## src/rtl/writeback_unit.sv

```systemverilog
// Writeback arbiter: merges fixed-latency ALU results with a queue of
// long-latency results onto one register-file write port, and keeps a
// per-register scoreboard of outstanding long-latency destinations.
module writeback_unit #(
  parameter int QDEPTH = 2
) (
  input  logic        clk,
  input  logic        rst,
  input  logic        alu_valid,
  input  logic [4:0]  alu_reg,
  input  logic [31:0] alu_data,
  input  logic        lat_valid,
  output logic        lat_ready,
  input  logic [4:0]  lat_reg,
  input  logic [31:0] lat_data,
  input  logic        issue_valid,
  input  logic [4:0]  issue_reg,
  output logic        write_enable,
  output logic [4:0]  write_register,
  output logic [31:0] busW,
  output logic [31:0] busy
);

  localparam int PW = (QDEPTH > 1) ? $clog2(QDEPTH) : 1;
  localparam int CW = $clog2(QDEPTH + 1);

  typedef struct packed {
    logic [4:0]  rd;
    logic [31:0] data;
  } wb_ent_t;

  wb_ent_t         fifo_q [QDEPTH];
  logic [PW-1:0]   rd_ptr, wr_ptr;
  logic [CW-1:0]   count;

  logic            lat_acc, fifo_empty, drain, bypass, enq;
  logic            sel_vld, sel_lat, wr_ok;
  logic [4:0]      sel_reg;
  logic [31:0]     sel_data;
  logic [31:0]     busy_nxt;

  function automatic logic [PW-1:0] ptr_inc(input logic [PW-1:0] p);
    return (p == PW'(QDEPTH - 1)) ? '0 : p + 1'b1;
  endfunction

  // Ready depends only on the registered occupancy.
  assign lat_ready  = (count < CW'(QDEPTH));
  assign lat_acc    = lat_valid && lat_ready;
  assign fifo_empty = (count == '0);
  assign drain      = !alu_valid && !fifo_empty;
  assign bypass     = !alu_valid && fifo_empty && lat_acc;
  assign enq        = lat_acc && !bypass;

  // Pick next write: ALU first, then FIFO head, then a bypassed result.
  always_comb begin
    sel_vld  = 1'b0;
    sel_lat  = 1'b0;
    sel_reg  = '0;
    sel_data = '0;
    if (alu_valid) begin
      sel_vld  = 1'b1;
      sel_reg  = alu_reg;
      sel_data = alu_data;
    end else if (drain) begin
      sel_vld  = 1'b1;
      sel_lat  = 1'b1;
      sel_reg  = fifo_q[rd_ptr].rd;
      sel_data = fifo_q[rd_ptr].data;
    end else if (bypass) begin
      sel_vld  = 1'b1;
      sel_lat  = 1'b1;
      sel_reg  = lat_reg;
      sel_data = lat_data;
    end
  end

  // r0 writes are swallowed: the result is consumed but nothing is written.
  assign wr_ok = sel_vld && (sel_reg != 5'd0);

  // Scoreboard update: clear lands with the write, a coincident issue wins.
  always_comb begin
    busy_nxt = busy;
    if (wr_ok && sel_lat)
      busy_nxt[sel_reg] = 1'b0;
    if (issue_valid && (issue_reg != 5'd0))
      busy_nxt[issue_reg] = 1'b1;
    busy_nxt[0] = 1'b0;
  end

  // Write port, scoreboard and FIFO bookkeeping.
  always_ff @(posedge clk) begin
    if (rst) begin
      write_enable   <= 1'b0;
      write_register <= '0;
      busW           <= '0;
      busy           <= '0;
      count          <= '0;
      rd_ptr         <= '0;
      wr_ptr         <= '0;
    end else begin
      write_enable   <= wr_ok;
      write_register <= wr_ok ? sel_reg  : 5'd0;
      busW           <= wr_ok ? sel_data : 32'd0;
      busy           <= busy_nxt;
      if (enq)
        wr_ptr <= ptr_inc(wr_ptr);
      if (drain)
        rd_ptr <= ptr_inc(rd_ptr);
      case ({enq, drain})
        2'b10:   count <= count + 1'b1;
        2'b01:   count <= count - 1'b1;
        default: count <= count;
      endcase
    end
  end

  // FIFO storage carries no reset; occupancy is tracked by count.
  always_ff @(posedge clk) begin
    if (enq)
      fifo_q[wr_ptr] <= '{rd: lat_reg, data: lat_data};
  end

endmodule

```

## config.mk

```make
export PLATFORM = ihp-sg13g2
export DESIGN_NAME = writeback_unit
export DESIGN_NICKNAME = d
export VERILOG_FILES = /design/src/rtl/writeback_unit.sv
export SDC_FILE = /design/constraint.sdc
export NUM_CORES = 1
export LEC_CHECK = 0
export BUFFER_PORTS_ARGS = -buffer_cell sg13g2_buf_4
export CORE_ASPECT_RATIO = 0.8
export CORE_MARGIN = 25
export CORE_UTILIZATION = 60
export CTS_BUF_LIST = sg13g2_buf_16
export CTS_CLUSTER_SIZE = 7
export DETAILED_ROUTE_END_ITERATION = 12
export GPL_ROUTABILITY_DRIVEN = 0
export HOLD_SLACK_MARGIN = 0.1
export PLACE_DENSITY = 0.88
export SYNTH_ARGS = -nofsm -noshare
export SYNTH_HDL_FRONTEND = slang
export SYNTH_SLANG_ARGS = --single-unit
```

## constraint.sdc

```tcl
create_clock -name clk -period 3.25 [get_ports clk]
set_input_delay 0.65 -clock clk [delete_from_list [all_inputs] [get_ports clk]]
set_output_delay 0.65 -clock clk [all_outputs]
set_load 0.05 [all_outputs]
```

Word level (Yosys, flattened, before mapping)

Memories as Yosys holds them, arrays and structs flattened. A register that Yosys moved wholly into a read port is not among the register bits.
Cells that the tools add are included.

Logic and storage cells: 65
Memories kept: 1
Input port bits: 84
Memory bits (writable): 74
Output and inout port bits: 71
Bits in registers: 74

Memory list:

| memory | depth | bits a word | read ports | clocked after memory_dff | wr ports | line | source |
|---|---|---|---|---|---|---|---|
| fifo_q | 2     | 37          | 1          | 1                        | 1        | 32   | `wb_ent_t fifo_q [QDEPTH];` |

$lt $le $gt $ge: 5
Bitwise gates (word level): 4
Equal/unequal tests: 2
$add $sub $neg: 4
Reductions and logical operators: 18
Mux-type cells: 23

Operators by type and width:

| operator                                                                            | number |
|---|---|
| 32-bit two-way mux                                                                  | 5 |
| 32-bit bitwise AND                                                                  | 1 |
| 32-bit NOT                                                                          | 1 |
| 32-bit bitwise OR                                                                   | 1 |
| 5-bit two-way mux                                                                   | 3 |
| 5-bit by 6-bit < comparator with 1-bit output, second input constant                | 2 |
| 1-bit two-way mux                                                                   | 12 |
| 1-bit demux with 5-bit select                                                       | 2 |
| 5-bit by 1-bit greater-or-equal comparator with 1-bit output, second input constant | 2 |
| 1-bit logical AND                                                                   | 10 |
| 5-bit nonzero test                                                                  | 2 |
| 2-bit one-hot mux with 2 select lines                                               | 1 |
| 1-bit zero test                                                                     | 3 |
| 1-bit adder, second input constant                                                  | 2 |
| 2-bit by 1-bit adder with 2-bit output, second input constant                       | 1 |
| 2-bit by 1-bit == test with 1-bit output, second input constant                     | 1 |
| 2-bit == test, second input constant                                                | 1 |
| 2-bit zero test                                                                     | 1 |
| 2-bit < comparator, second input constant                                           | 1 |
| 2-bit nonzero test                                                                  | 1 |
| 2-bit OR reduction                                                                  | 1 |
| 2-bit by 1-bit subtractor with 2-bit output, second input constant                  | 1 |
| 1-bit NOT                                                                           | 1 |

Longest topological paths before layout

Gate-level depths: netlist (run 1).

Depth after elaboration: 15
Depth in mapped cells: 10

Worst setup path before layout (run 1)

No wires, ideal clock.

Path type: input port to flip-flop
Start: input port alu_valid
End: register busW[0]
Path slack: 1.632 ns
Cell stages on the path: 9
Path buffers: 4
Setup time: 0.138 ns
Required time: 3.112 ns
Data arrival time: 1.479 ns
Cell sequence: buf_2 nor2b_2 nand3_1 and3_1 buf_4 and3_1 buf_4 buf_8 a221oi_1

Cells in the longest elaborated chain, start to end: 10

RTL lines:

| item                           | line   | source |
|---|---|---|
| from (decl)                    | 9      | `input logic alu_valid,` |
| 1-bit zero test                | 50, 51 |  |
| 1-bit logical AND (2 in a row) | 51     | `assign bypass = !alu_valid && fifo_empty && lat_acc;` |
| 5-bit two-way mux              | 69     | `end else if (bypass) begin` |
| 5-bit two-way mux              | 64     | `end else if (drain) begin` |
| 5-bit two-way mux              | 60     | `if (alu_valid) begin` |
| 5-bit nonzero test             | 78     | `assign wr_ok = sel_vld && (sel_reg != 5'd0);` |
| 1-bit logical AND              | 78     |  |
| 1-bit NOT (no line)            | n/a    |  |
| 2-bit OR reduction (no line)   | n/a    |  |
| to (signal assigned)           | 103    | `busW <= wr_ok ? sel_data : 32'd0;` |
| to (decl)                      | 20     | `output logic [31:0] busW,` |

Several ways; a longest one is shown, not always the timed one.
A chain may end at the register's enable or synchronous reset.

Final worst setup path (run 1)

Start: input port alu_valid
End: register busW[9]

Same word-level chain as after synthesis.

==> PnR_summary.wiki, run 1 <==
{| class="wikitable"
! Metric !! Value
|-
| Pre-CTS WS || 0.8701 ns
|-
| Vias post-DR || 6006
|-
| Count of unique library cells instantiated by Yosys || 29
|-
| Max-slew violation count || 0
|-
| Total area of sequential cells || slightly above 7000 sq um
|-
| HPWL after detailed placement || 22.26 mm
|-
| Inserted Clock Buffers || 49
|-
| Final setup TNS || 0 ns
|-
| Violations in the final reports || fanout limit
|-
| Core ar. || 20910 sq um
|-
| Synth area leaders || dfrbpq_1 56%, mux2_1 16%, a221oi_1 3.6%
|-
| Total routing resource utilization after global routing || 0.1060
|-
| Worst-path fanout max || 8
|-
| Combined area of the multi-input logic cells || 4893 sq um
|-
| Status || finished with violations
|-
| Capturing element type of the critical path || flop
|-
| Mean instance size in the synthesized netlist || 20.57 sq um
|-
| Worst Setup Start Kind || input pin
|-
| Clock tree from TritonCTS || built
|-
| Input/output buffers || 153
|-
| Number of cells on the worst hold path || 1
|-
| Share of synthesized cell area in and, or, nand and nor gates || 0.1080
|-
| Pins over their fanout limit || 1
|-
| Data required time at the worst endpoint || 3.39 ns
|-
| Proportion of layout cells with a drive suffix above 1 || 0.2146
|-
| Pleak || 363.7 nW
|-
| Cells after DPL || 922
|-
| Post-route total power || ~6.6 mW
|-
| Routed WL per cell || roughly 32 microns
|-
| Cell depth of the worst flop-to-flop path || 8
|-
| Max Buffers Root-to-Sink || 3
|-
| Post-CTS setup buffer count || 0
|-
| Detailed Route WL || ~31 mm
|-
| Most frequent cells in the layout || 153 x buf_4, 148 x dfrbpq_1, 148 x tiehi
|-
| Worst reg2reg path endpoint || busW[9]
|-
| Fraction of the mapped netlist area in compound gates || 0.1128
|-
| Multiplexer fraction of the synthesized cell area || 0.1569
|-
| Kind of path behind the tightest hold check || flop to flop
|-
| Vertical extent of the die || between 150 and 200 microns
|-
| Total I/O pin count || 155
|-
| Final critical-path required period || 2.228 ns
|-
| Count of hold buffers inserted by post-cts repair || 0
|-
| Root Buffer || buf_16
|-
| Starting density of the core || 0.6138
|-
| Hold Startpoint || fifo_q[0][16]
|-
| Total number of clock tree sinks || 148
|-
| Number of maximum-capacitance violations || 0
|-
| Unrepaired setup endpoints after global routing || false
|-
| Final hold violation count || 0
|-
| Post-Layout Cell Count || 983
|-
| Arr. time, crit path || 2.37 ns
|-
| Worst-skew pair later-pin latency || around 0.29 ns
|-
| Startpoint of the worst setup timing path || alu_valid
|-
| Clock transition at the register clock pins on the worst setup and hold paths after CTS || 0.02 ns
|-
| Final setup viols || 0
|-
| Tap cell instance count || 0
|-
| ANT nets after route || 0
|-
| Setup CP Type || input pin to flop
|-
| Power Density || 365.6 nW/um^2
|-
| Drt pass-1 iters || 4
|-
| Number of cells upsized or downsized after cts || 0
|-
| Synth warn || 1
|-
| Largest family of logic cells by synthesized area || multiplexers
|-
| Cell area after technology mapping || 12840 sq um
|-
| Post-synthesis xor/xnor area fraction || 0.003393
|-
| Site row count || 34
|-
| Reg2reg setup slack || 1.28 ns
|-
| Final antenna diode count || 0
|-
| Wire length of the first global-routing pass || 46.94 mm
|-
| Vias per Instance || roughly 6.1
|-
| Area growth syn-to-layout || 41.55%
|-
| Number of instances in the synthesized netlist || ~620
|-
| Final Net Count || 1057
|-
| Remaining design rule violation count || 0
|-
| Max IR drop VDD || 6.520 mV
|-
| Cell type contributing the most total cell area after synthesis || dfrbpq_1
|-
| Filler cell count || roughly 610
|-
| Part of the Yosys area used for sequential elements || 0.5649
|-
| Main flop type after synthesis || dfrbpq_1
|-
| Post-layout worst setup margin || approximately 1.0 ns
|-
| Largest net degree at the start of global routing || 17
|-
| Starting DRC count in detailed routing || slightly below 400
|-
| Most common library cell in the layout ignoring fill and taps || buf_4
|-
| Final clock period utilization by the worst path || 0.6854
|-
| Endpoint of the worst hold path || fifo_q[0][16]
|-
| Max Freq || ~0.45 GHz
|-
| Post-synthesis register bit count || between 100 and 150
|-
| Area fraction of the dominant cell type after synthesis || 0.5649
|-
| Number of antenna violations at the first check in global routing || 0
|-
| Vias in the first global route || roughly 6200
|-
| Die area || 38610 sq um
|-
| GRT overflow || 0
|-
| Rel. slew slack || 0.8034
|-
| Least-Margin Pin Slew || 0.4929 ns
|-
| Setup clock skew after layout || 0.01337 ns
|-
| Number of levels in the clock H-tree || 5
|-
| Die boundary width || 213.5 microns
|}
-- cells in the mapped netlist (all sizes together) (5+ instances only) --
master	count
dfrbpq	148
nand2	43
o21ai	33
buf	58
and3	5
a221oi	32
nor3	39
inv	5
nor2	44
a21oi	36
nor2b	5
nand3	19
a22oi	33
mux2	111
-- flip-flops by register name (all words and copies together) (netlist names), named ones only --
signal          flops
fifo_q             74
busW               32
busy               31
write_register      5
count               2
rd_ptr              1
wr_ptr              1
write_enable        1
-- cell type report --
type / instances / share of cell area
tie cells: 149 / 0.05951
inverters: 5 / 0.001598
flip-flops and latches: 148 / 0.3990
repair buffers: 209 / 0.1447
clock inverters: 12 / 0.003595
multi-input cells: 411 / 0.2693
clock buffers: 49 / 0.1223
-- power breakdown --
part	switching (mW)	internal, mW
Combinational	0.331	0.338
Sequential	0.115	2.89
Clock	0.779	2.19
Total	1.22	5.42
-- worst max-delay path by stage --
| stage | to |
|---|---|
| after floorplan | busW[0] |
| after global placement | busW[13] |
| after detailed placement | busW[8] |
| after CTS | busW[9] |
| after global routing | busW[9] |
| final | busW[9] |
-- metal layers --
| metal | global-route usage | routed length (microns) | up-vias |
|---|---|---|---|
| Metal4 | 0.002354 | 1083 | 0 |
| Metal3 | 0.1492 | 12210 | 199 |
| Metal1 | - | - | 2949 |
| Metal5 | 0 | 0 | - |
| Metal2 | 0.2867 | 17740 | 2858 |
-- through the flow --
stage                       util  area [sq um]  hold slack (ns)
after detailed placement  0.7595         15880           0.3097
after floorplan                -         13900           0.2987
after global routing      0.8689         18170           0.3261
final                     0.8689         18170           0.3155
after CTS                 0.8689         18170           0.3166
after global placement    0.7595         15880           0.3085
-- kinds of logic (layout without fill, tap and decap cells) --
| family | count (synthesis) | count (layout) |
|---|---|---|
| compound gates | 134 | 134 |
| xor+xnor | 3 | 3 |
| buf+inv | 63 | 275 |
| flops | 148 | 148 |
| mux | 111 | 111 |
| other cells | 2 | 149 |
| simple gates | 163 | 163 |
-- critical path, stage by stage --
cell and delay (ns):
buf_4 0.08, buf_1 0.19, inv_2 0.10, nand3_1 0.09, nand3_1 0.22, nor3_2 0.26
buf_1 0.23, buf_1 0.19, buf_1 0.20, a221oi_1 0.14
No activity file was read; power rests on OpenSTA's default activity.
==> inputs of run 2 (changes only) <==
--- a/config.mk
+++ b/config.mk
@@ -8,13 +8,13 @@
 export BUFFER_PORTS_ARGS = -buffer_cell sg13g2_buf_4
 export CORE_ASPECT_RATIO = 0.8
 export CORE_MARGIN = 25
-export CORE_UTILIZATION = 60
+export CORE_UTILIZATION = 50
 export CTS_BUF_LIST = sg13g2_buf_16
 export CTS_CLUSTER_SIZE = 7
 export DETAILED_ROUTE_END_ITERATION = 12
 export GPL_ROUTABILITY_DRIVEN = 0
 export HOLD_SLACK_MARGIN = 0.1
-export PLACE_DENSITY = 0.88
+export PLACE_DENSITY = 0.78
 export SYNTH_ARGS = -nofsm -noshare
 export SYNTH_HDL_FRONTEND = slang
 export SYNTH_SLANG_ARGS = --single-unit
==> constraint.sdc (replaced) <==
create_clock -name clk -period 2 [get_ports clk]
set_input_delay 0.4 -clock clk [delete_from_list [all_inputs] [get_ports clk]]
set_output_delay 0.4 -clock clk [all_outputs]
set_load 0.05 [all_outputs]
==> PnR_summary.wiki, run 2 (synthesis gave the netlist of run 1 again) <==
{| class="wikitable"
! Metric !! Value
|-
| Final antenna diode count || 0 (unchanged)
|-
| Top Registers || fifo_q (74), busW (32), busy (31)
|-
| Data required time at the worst endpoint || 2.14 ns (-1.25 ns)
|-
| Combined area of the multi-input logic cells || 4893 sq um (unchanged)
|-
| Max Buffers Root-to-Sink || 3 (unchanged)
|-
| Final setup viols || 0 (unchanged)
|-
| Kind of path behind the tightest hold check || input pin to flop
|-
| Site row count || 37 (+8.8%)
|-
| Wire length of the first global-routing pass || 45.58 mm (-2.9%)
|-
| Most common library cell in the layout ignoring fill and taps || buf_4
|-
| Max IR drop VDD || 5.038 mV (-23%)
|-
| Final Net Count || 1065 (+0.76%)
|-
| Metal4 Wirelength || 901 microns (-17%)
|-
| Final critical-path required period || 1.732 ns
|-
| Total routing resource utilization after global routing || 0.09142 (-0.01454)
|-
| Post-CTS setup buffer count || 0 (unchanged)
|-
| Least-Margin Pin Slew || 0.4180 ns (-0.07485 ns)
|-
| Worst Setup Start Kind || flop
|-
| Switching share of total power || 0.1811 (-0.003231)
|-
| Max-slew violation count || 0 (unchanged)
|-
| Input/output buffers || 153 (unchanged)
|-
| Starting density of the core || 0.5140 (-0.09981)
|-
| Smallest hold slack || 0.2936 ns (-0.02192 ns)
|-
| Final clock period utilization by the worst path || 0.8662
|-
| Critical-path cell list || mux2_1, nand3_1, nand3_1, nor3_2, buf_1, a221oi_1
|-
| Tap cell instance count || 0 (unchanged)
|-
| Critical Path Slowest Stage Cell || nor3_2
|-
| Final setup TNS || 0 ns (unchanged)
|-
| Vias post-DR || 5809 (-3.3%)
|-
| Number of cells upsized or downsized after cts || 0 (unchanged)
|-
| Pleak || 584.9 nW (+61%)
|-
| Remaining design rule violation count || 0 (unchanged)
|-
| Total cell area at the placement stage || 15970 sq um (+0.57%)
|-
| Wire length on Metal3 || 12.93 mm (+6.0%)
|-
| Post-Layout Cell Count || 991 (+0.81%)
|-
| Final hold violation count || 0 (unchanged)
|-
| Power Density || 589.5 nW/um^2 (+61%)
|-
| Kind of cell with the highest combined delay on the critical path || simple AND/OR/NAND/NOR gates
|-
| Rel. slew slack || 0.8333 (+0.02985)
|-
| Number of flip-flops in the largest register || 74 (unchanged)
|-
| Capturing element type of the critical path || flop
|-
| Proportion of layout cells with a drive suffix above 1 || 0.2200 (+0.005331)
|-
| Clock tree from TritonCTS || built
|-
| Cells after DPL || 930 (+0.87%)
|-
| Post-Layout Inst Area || 18260 sq um (+0.50%)
|-
| Int Pwr || 8.814 mW (+63%)
|-
| Status || finished with violations
|-
| Unrepaired setup endpoints after global routing || false
|-
| Root Buffer || buf_16
|-
| Worst-skew pair later-pin latency || 0.28 ns (about the same)
|-
| Number of levels in the clock H-tree || 5 (unchanged)
|-
| Biggest register || fifo_q
|-
| Total I/O pin count || 155 (unchanged)
|-
| Gate power share || 0.100 (about the same)
|-
| Pins over their fanout limit || 1 (unchanged)
|-
| GRT overflow || 0 (unchanged)
|-
| Vias per Instance || 5.862 (-4.1%)
|-
| Count of hold buffers inserted by post-cts repair || 0 (unchanged)
|-
| Vertical extent of the die || 193.3 microns (+6.9%)
|-
| Critical path buffer and inverter count || 1 (-5)
|-
| Drt pass-1 iters || 5 (+1)
|-
| Vias in the first global route || 6136 (-0.90%)
|-
| Net switching power of the design || 1.950 mW (+59%)
|-
| Max Freq || between 0.5 and 0.6 GHz
|-
| Filler cell count || 1046 (+73%)
|-
| Most frequent cells in the layout || 154 x buf_4, 148 x dfrbpq_1, 148 x tiehi
|-
| Part of the total power dissipated in the clock network || 0.447 (about the same)
|-
| Core ar. || 24970 sq um (+19%)
|-
| Routed WL per cell || 30.61 microns (-3.0%)
|-
| ANT nets after route || 0 (unchanged)
|-
| Total number of clock tree sinks || 148 (unchanged)
|-
| HPWL after detailed placement || 23.50 mm (+5.6%)
|-
| Number of antenna violations at the first check in global routing || 0 (unchanged)
|-
| Starting DRC count in detailed routing || 365 (-5.4%)
|-
| Number of maximum-capacitance violations || 0 (unchanged)
|-
| Setup clock skew after layout || 0.007345 ns (-0.006028 ns)
|-
| Longest individual stage delay on the worst path || 0.40 ns (+0.14 ns)
|-
| Post-route total power || 10.77 mW (+62%)
|-
| Most Frequent Cell on Critical Path || nand3_1
|-
| Seq pwr share || 0.454 (+0.002)
|-
| Largest net degree at the start of global routing || 17 (unchanged)
|-
| Area growth syn-to-layout || 42.26%
|-
| Die boundary width || 229.1 microns (+7.3%)
|-
| Worst-path fanout max || 8 (unchanged)
|-
| Total area of sequential cells || 7250 sq um (unchanged)
|-
| Setup CP Type || flop to flop
|-
| Length of routed wiring on Metal2 || 16.44 mm (-7.3%)
|-
| Die area || 44300 sq um (+15%)
|-
| Clock transition at the register clock pins on the worst setup and hold paths after CTS || 0.02 ns (about the same)
|-
| Violations in the final reports || fanout limit
|-
| Inserted Clock Buffers || 49 (unchanged)
|-
| Detailed Route WL || 30.33 mm (-2.2%)
|-
| Arr. time, crit path || 1.87 ns (-0.50 ns)
|}
==> run 2: changes by cell type in the layout (fill, tap and decap cells not counted), sizes merged <==
cell	delta
buf	+8
==> run 2: worst register-to-register path: cells and delay by family (launching register included) <==
kind | cells | stage delay [ns]
flip-flops | 1 | 0.28
multiplexers | 1 | 0.21
buffers and inverters | 1 | 0.26
AO/OA/AOI/OAI | 1 | 0.13
AND/OR/NAND/NOR | 3 | 0.71
==> run 2: path summary, 6_finish.rpt <==
kind	from	endpoint	slack, ns	depth (start not counted)
min reg2reg	fifo_q[1][17]	fifo_q[1][17]	0.31	1
max reg2reg	flop	busW[14]	0.27	6
max	flop	busW[14]	0.27	6
min	rst	busW[24]	0.29	2
==> run 2: power by group through the flow <==
stage	logic (mW)	registers, mW	clock network, mW
after detailed placement	1.05	4.90	0
after CTS	1.07	4.88	4.84
after global placement	1.03	4.88	0
after global routing	1.17	4.92	4.97
final	1.07	4.88	4.81
after floorplan	0.670	4.93	0
==> run 2: routing by layer <==
metal	share of wire	vias to the layer above	GRT usage
Metal1	-	2971	-
Metal2	0.54	2670	0.2320
Metal3	0.43	160	0.1433
Metal4	0.030	8	0
Metal5	0.0019	-	0
==> run 2: final cells by class <==
cell class | count | area share
Clock buffer | 49 | 0.1217
Clock inverter | 12 | 0.003577
Inverter | 5 | 0.001590
Multi-Input combinational cell | 411 | 0.2680
Sequential cell | 148 | 0.3970
Tie cell | 149 | 0.05922
Timing Repair Buffer | 217 | 0.1489
==> run 2: metrics by stage <==
stage	util	setup slack [ns]
after floorplan	-	0.6321
after global placement	0.6396	0.2423
after detailed placement	0.6396	0.1736
after CTS	0.7313	0.2479
after global routing	0.7313	0.1083
final	0.7313	0.2675
==> inputs of run 3 (changes only) <==
--- a/config.mk
+++ b/config.mk
@@ -15,6 +15,7 @@
 export GPL_ROUTABILITY_DRIVEN = 0
 export HOLD_SLACK_MARGIN = 0.1
 export PLACE_DENSITY = 0.78
+export SETUP_SLACK_MARGIN = 0.4
 export SYNTH_ARGS = -nofsm -noshare
 export SYNTH_HDL_FRONTEND = slang
 export SYNTH_SLANG_ARGS = --single-unit
==> PnR_summary.wiki, run 3 (synthesis gave the netlist of run 1 again) <==
{| class="wikitable"
! Metric !! Value
|-
| Final setup viols || 0 (unchanged)
|-
| Max-slew violation count || 0 (unchanged)
|-
| Final hold violation count || 0 (unchanged)
|-
| Power Density || 589.2 nW/um^2 (about the same)
|-
| Final clock period utilization by the worst path || 0.7442 (-0.1221)
|-
| Setup clock skew after layout || 0.005937 ns (-0.001408 ns)
|-
| Setup CP Type || flop to flop
|-
| Final critical-path required period || 1.488 ns (-0.2441 ns)
|-
| Number of levels in the clock H-tree || 5 (unchanged)
|-
| Post-layout worst setup margin || 0.5117 ns (+0.2441 ns)
|-
| Core ar. || 24970 sq um (unchanged)
|-
| Drt pass-1 iters || 4 (-1)
|-
| Total routing resource utilization after global routing || 0.09169 (+0.0002647)
|-
| Largest net degree at the start of global routing || 17 (unchanged)
|-
| HPWL after detailed placement || 23.50 mm (unchanged)
|-
| Worst Setup Start Kind || flop
|-
| Input/output buffers || 153 (unchanged)
|-
| Highest metal layer with signal wires || Metal4
|-
| Top Registers || fifo_q (74), busW (32), busy (31)
|-
| ANT nets after route || 0 (unchanged)
|-
| Worst reg2reg path endpoint || busW[14]
|-
| Routed WL per cell || 30.67 microns (+0.22%)
|-
| Tap cell instance count || 0 (unchanged)
|-
| Endpoint of the worst hold path || busW[24]
|-
| Die area || 44300 sq um (unchanged)
|-
| Site row count || 37 (unchanged)
|-
| Max Freq || 0.6719 GHz (+16%)
|-
| Vias in the first global route || 6160 (+0.39%)
|-
| Critical path buffer and inverter count || 2 (+1)
|-
| Remaining design rule violation count || 0 (unchanged)
|-
| Total area of sequential cells || 7252 sq um (about the same)
|-
| Pins over their fanout limit || 1 (unchanged)
|-
| Least-Margin Pin Slew || 0.4051 ns (-0.01293 ns)
|-
| Max IR drop VDD || 5.083 mV (+0.89%)
|-
| Data required time at the worst endpoint || 2.14 ns (about the same)
|-
| Unrepaired setup endpoints after global routing || false
|-
| Biggest register || fifo_q
|-
| Arr. time, crit path || 1.63 ns (-0.24 ns)
|-
| Wire length of the first global-routing pass || 45.76 mm (+0.39%)
|-
| Final Net Count || 1067 (+0.19%)
|-
| Worst-path fanout max || 8 (unchanged)
|-
| Final antenna diode count || 0 (unchanged)
|-
| Vias post-DR || 5821 (+0.21%)
|-
| Filler cell count || 1042 (-0.38%)
|-
| Total cell area at the placement stage || 15970 sq um (unchanged)
|-
| Vias per Instance || 5.862 (about the same)
|-
| Number of flip-flops in the largest register || 74 (unchanged)
|-
| Number of antenna violations at the first check in global routing || 0 (unchanged)
|-
| Post-route total power || 10.78 mW (+0.15%)
|-
| Length of routed wiring on Metal2 || 16.60 mm (+1.0%)
|-
| Vertical extent of the die || 193.3 microns (unchanged)
|-
| Starting density of the core || 0.5140 (unchanged)
|-
| Total I/O pin count || 155 (unchanged)
|-
| Most Frequent Cell on Critical Path || and3_2
|-
| Hold Startpoint || rst
|-
| Longest individual stage delay on the worst path || 0.24 ns (-0.16 ns)
|-
| Combined area of the multi-input logic cells || 4893 sq um (unchanged)
|-
| Proportion of layout cells with a drive suffix above 1 || 0.2266 (+0.006606)
|-
| Rel. slew slack || 0.8384 (+0.005159)
|-
| Count of hold buffers inserted by post-cts repair || 0 (unchanged)
|-
| Status || finished with violations
|-
| Most common library cell in the layout ignoring fill and taps || buf_4
|-
| Die boundary width || 229.1 microns (unchanged)
|-
| Area growth syn-to-layout || 42.56%
|-
| Inserted Clock Buffers || 49 (unchanged)
|-
| Clock transition at the register clock pins on the worst setup and hold paths after CTS || 0.02 ns (about the same)
|-
| Pre-CTS WS || 0.1736 ns (unchanged)
|-
| Reg2reg setup slack || 0.51 ns (+0.24 ns)
|-
| Violations in the final reports || fanout limit
|-
| Detailed Route WL || 30.46 mm (+0.42%)
|-
| Kind of cell with the highest combined delay on the critical path || simple AND/OR/NAND/NOR gates
|-
| GRT overflow || 0 (unchanged)
|-
| Number of cells on the worst hold path || 2 (unchanged)
|-
| Critical-path cell list || mux2_1, nand3_1, and3_2, and3_2, buf_4, buf_2, a221oi_1
|-
| Final core occ || 0.7328 (+0.001526)
|-
| Post-Layout Inst Area || 18300 sq um (+0.21%)
|-
| Most frequent cells in the layout || 154 x buf_4, 148 x tiehi, 147 x dfrbpq_1
|-
| Wire length on Metal3 || 13.00 mm (+0.53%)
|-
| Number of maximum-capacitance violations || 0 (unchanged)
|-
| Cell depth of the worst flop-to-flop path || 7 (+1)
|-
| Final setup TNS || 0 ns (unchanged)
|-
| Max Buffers Root-to-Sink || 3 (unchanged)
|-
| Metal4 Wirelength || 853 microns (-5.3%)
|-
| Total number of clock tree sinks || 148 (unchanged)
|-
| Root Buffer || buf_16
|-
| Critical Path Slowest Stage Cell || dfrbpq_2
|-
| Worst-skew pair later-pin latency || 0.29 ns (about the same)
|-
| Capturing element type of the critical path || flop
|-
| Starting DRC count in detailed routing || 348 (-4.7%)
|-
| Kind of path behind the tightest hold check || input pin to flop
|-
| Clock tree from TritonCTS || built
|-
| Pleak || 584.6 nW (about the same)
|}
-- run 3: cell types whose count changed in the layout (fill, tap and decap cells not counted), sizes merged --
cell,change
buf,+2
-- run 3: worst reg2reg max path, stage delays in order, from the launching register on --
cell and delay, ns:
dfrbpq_2 0.24, mux2_1 0.20, nand3_1 0.07, and3_2 0.22, and3_2 0.23, buf_4 0.15
buf_2 0.14, a221oi_1 0.11
-- run 3: final cells by class --
type                    instances  area share
multi-input cells             411      0.2674
inverters                       5    0.001586
clock buffers                  49      0.1215
repair buffers                219      0.1506
flip-flops and latches        148      0.3963
tie cells                     149     0.05909
clock inverters                12    0.003569
-- run 3: how the worst max path moves through the flow --
stage          startpoint  endpoint  slack [ns]  cells after the start
2_1_floorplan   alu_valid   busW[0]        0.63                      9
3_3_place_gp    lat_valid   busW[5]        0.24                      7
3_5_place_dp    alu_valid  busW[24]        0.17                      8
4_1_cts              flop  busW[14]        0.44                      7
5_1_grt          count[0]  busW[13]        0.41                      7
6_report             flop  busW[14]        0.51                      7
-- run 3: repair_timing --
item / in CTS / in global routing
endpoints found under the hold margin: 0 / 0
gates resized for setup: 3 / 2
endpoints found under the setup margin: 32 / 15
pin swaps: 1 / 0
setup buffers: 2 / 0
-- run 3: report_power, final --
group | total, mW | switching [mW] | internal, mW
sequential | 4.88 | 0.190 | 4.69
clock | 4.81 | 1.25 | 3.56
combinational | 1.09 | 0.519 | 0.567
total | 10.8 | 1.96 | 8.82
-- run 3: per-layer routing --
layer / track usage / vias to the layer above
Metal1: - / 2975
Metal2: 0.2330 / 2690
Metal3: 0.1434 / 156
Metal4: 0 / 0
Metal5: 0 / -
-- run 3: stage by stage --
step,hold slack (ns),std cells
after global routing,0.2693,993
after detailed placement,0.3107,930
after global placement,0.3076,930
after floorplan,0.2987,771
after CTS,0.2694,993
final,0.2917,993
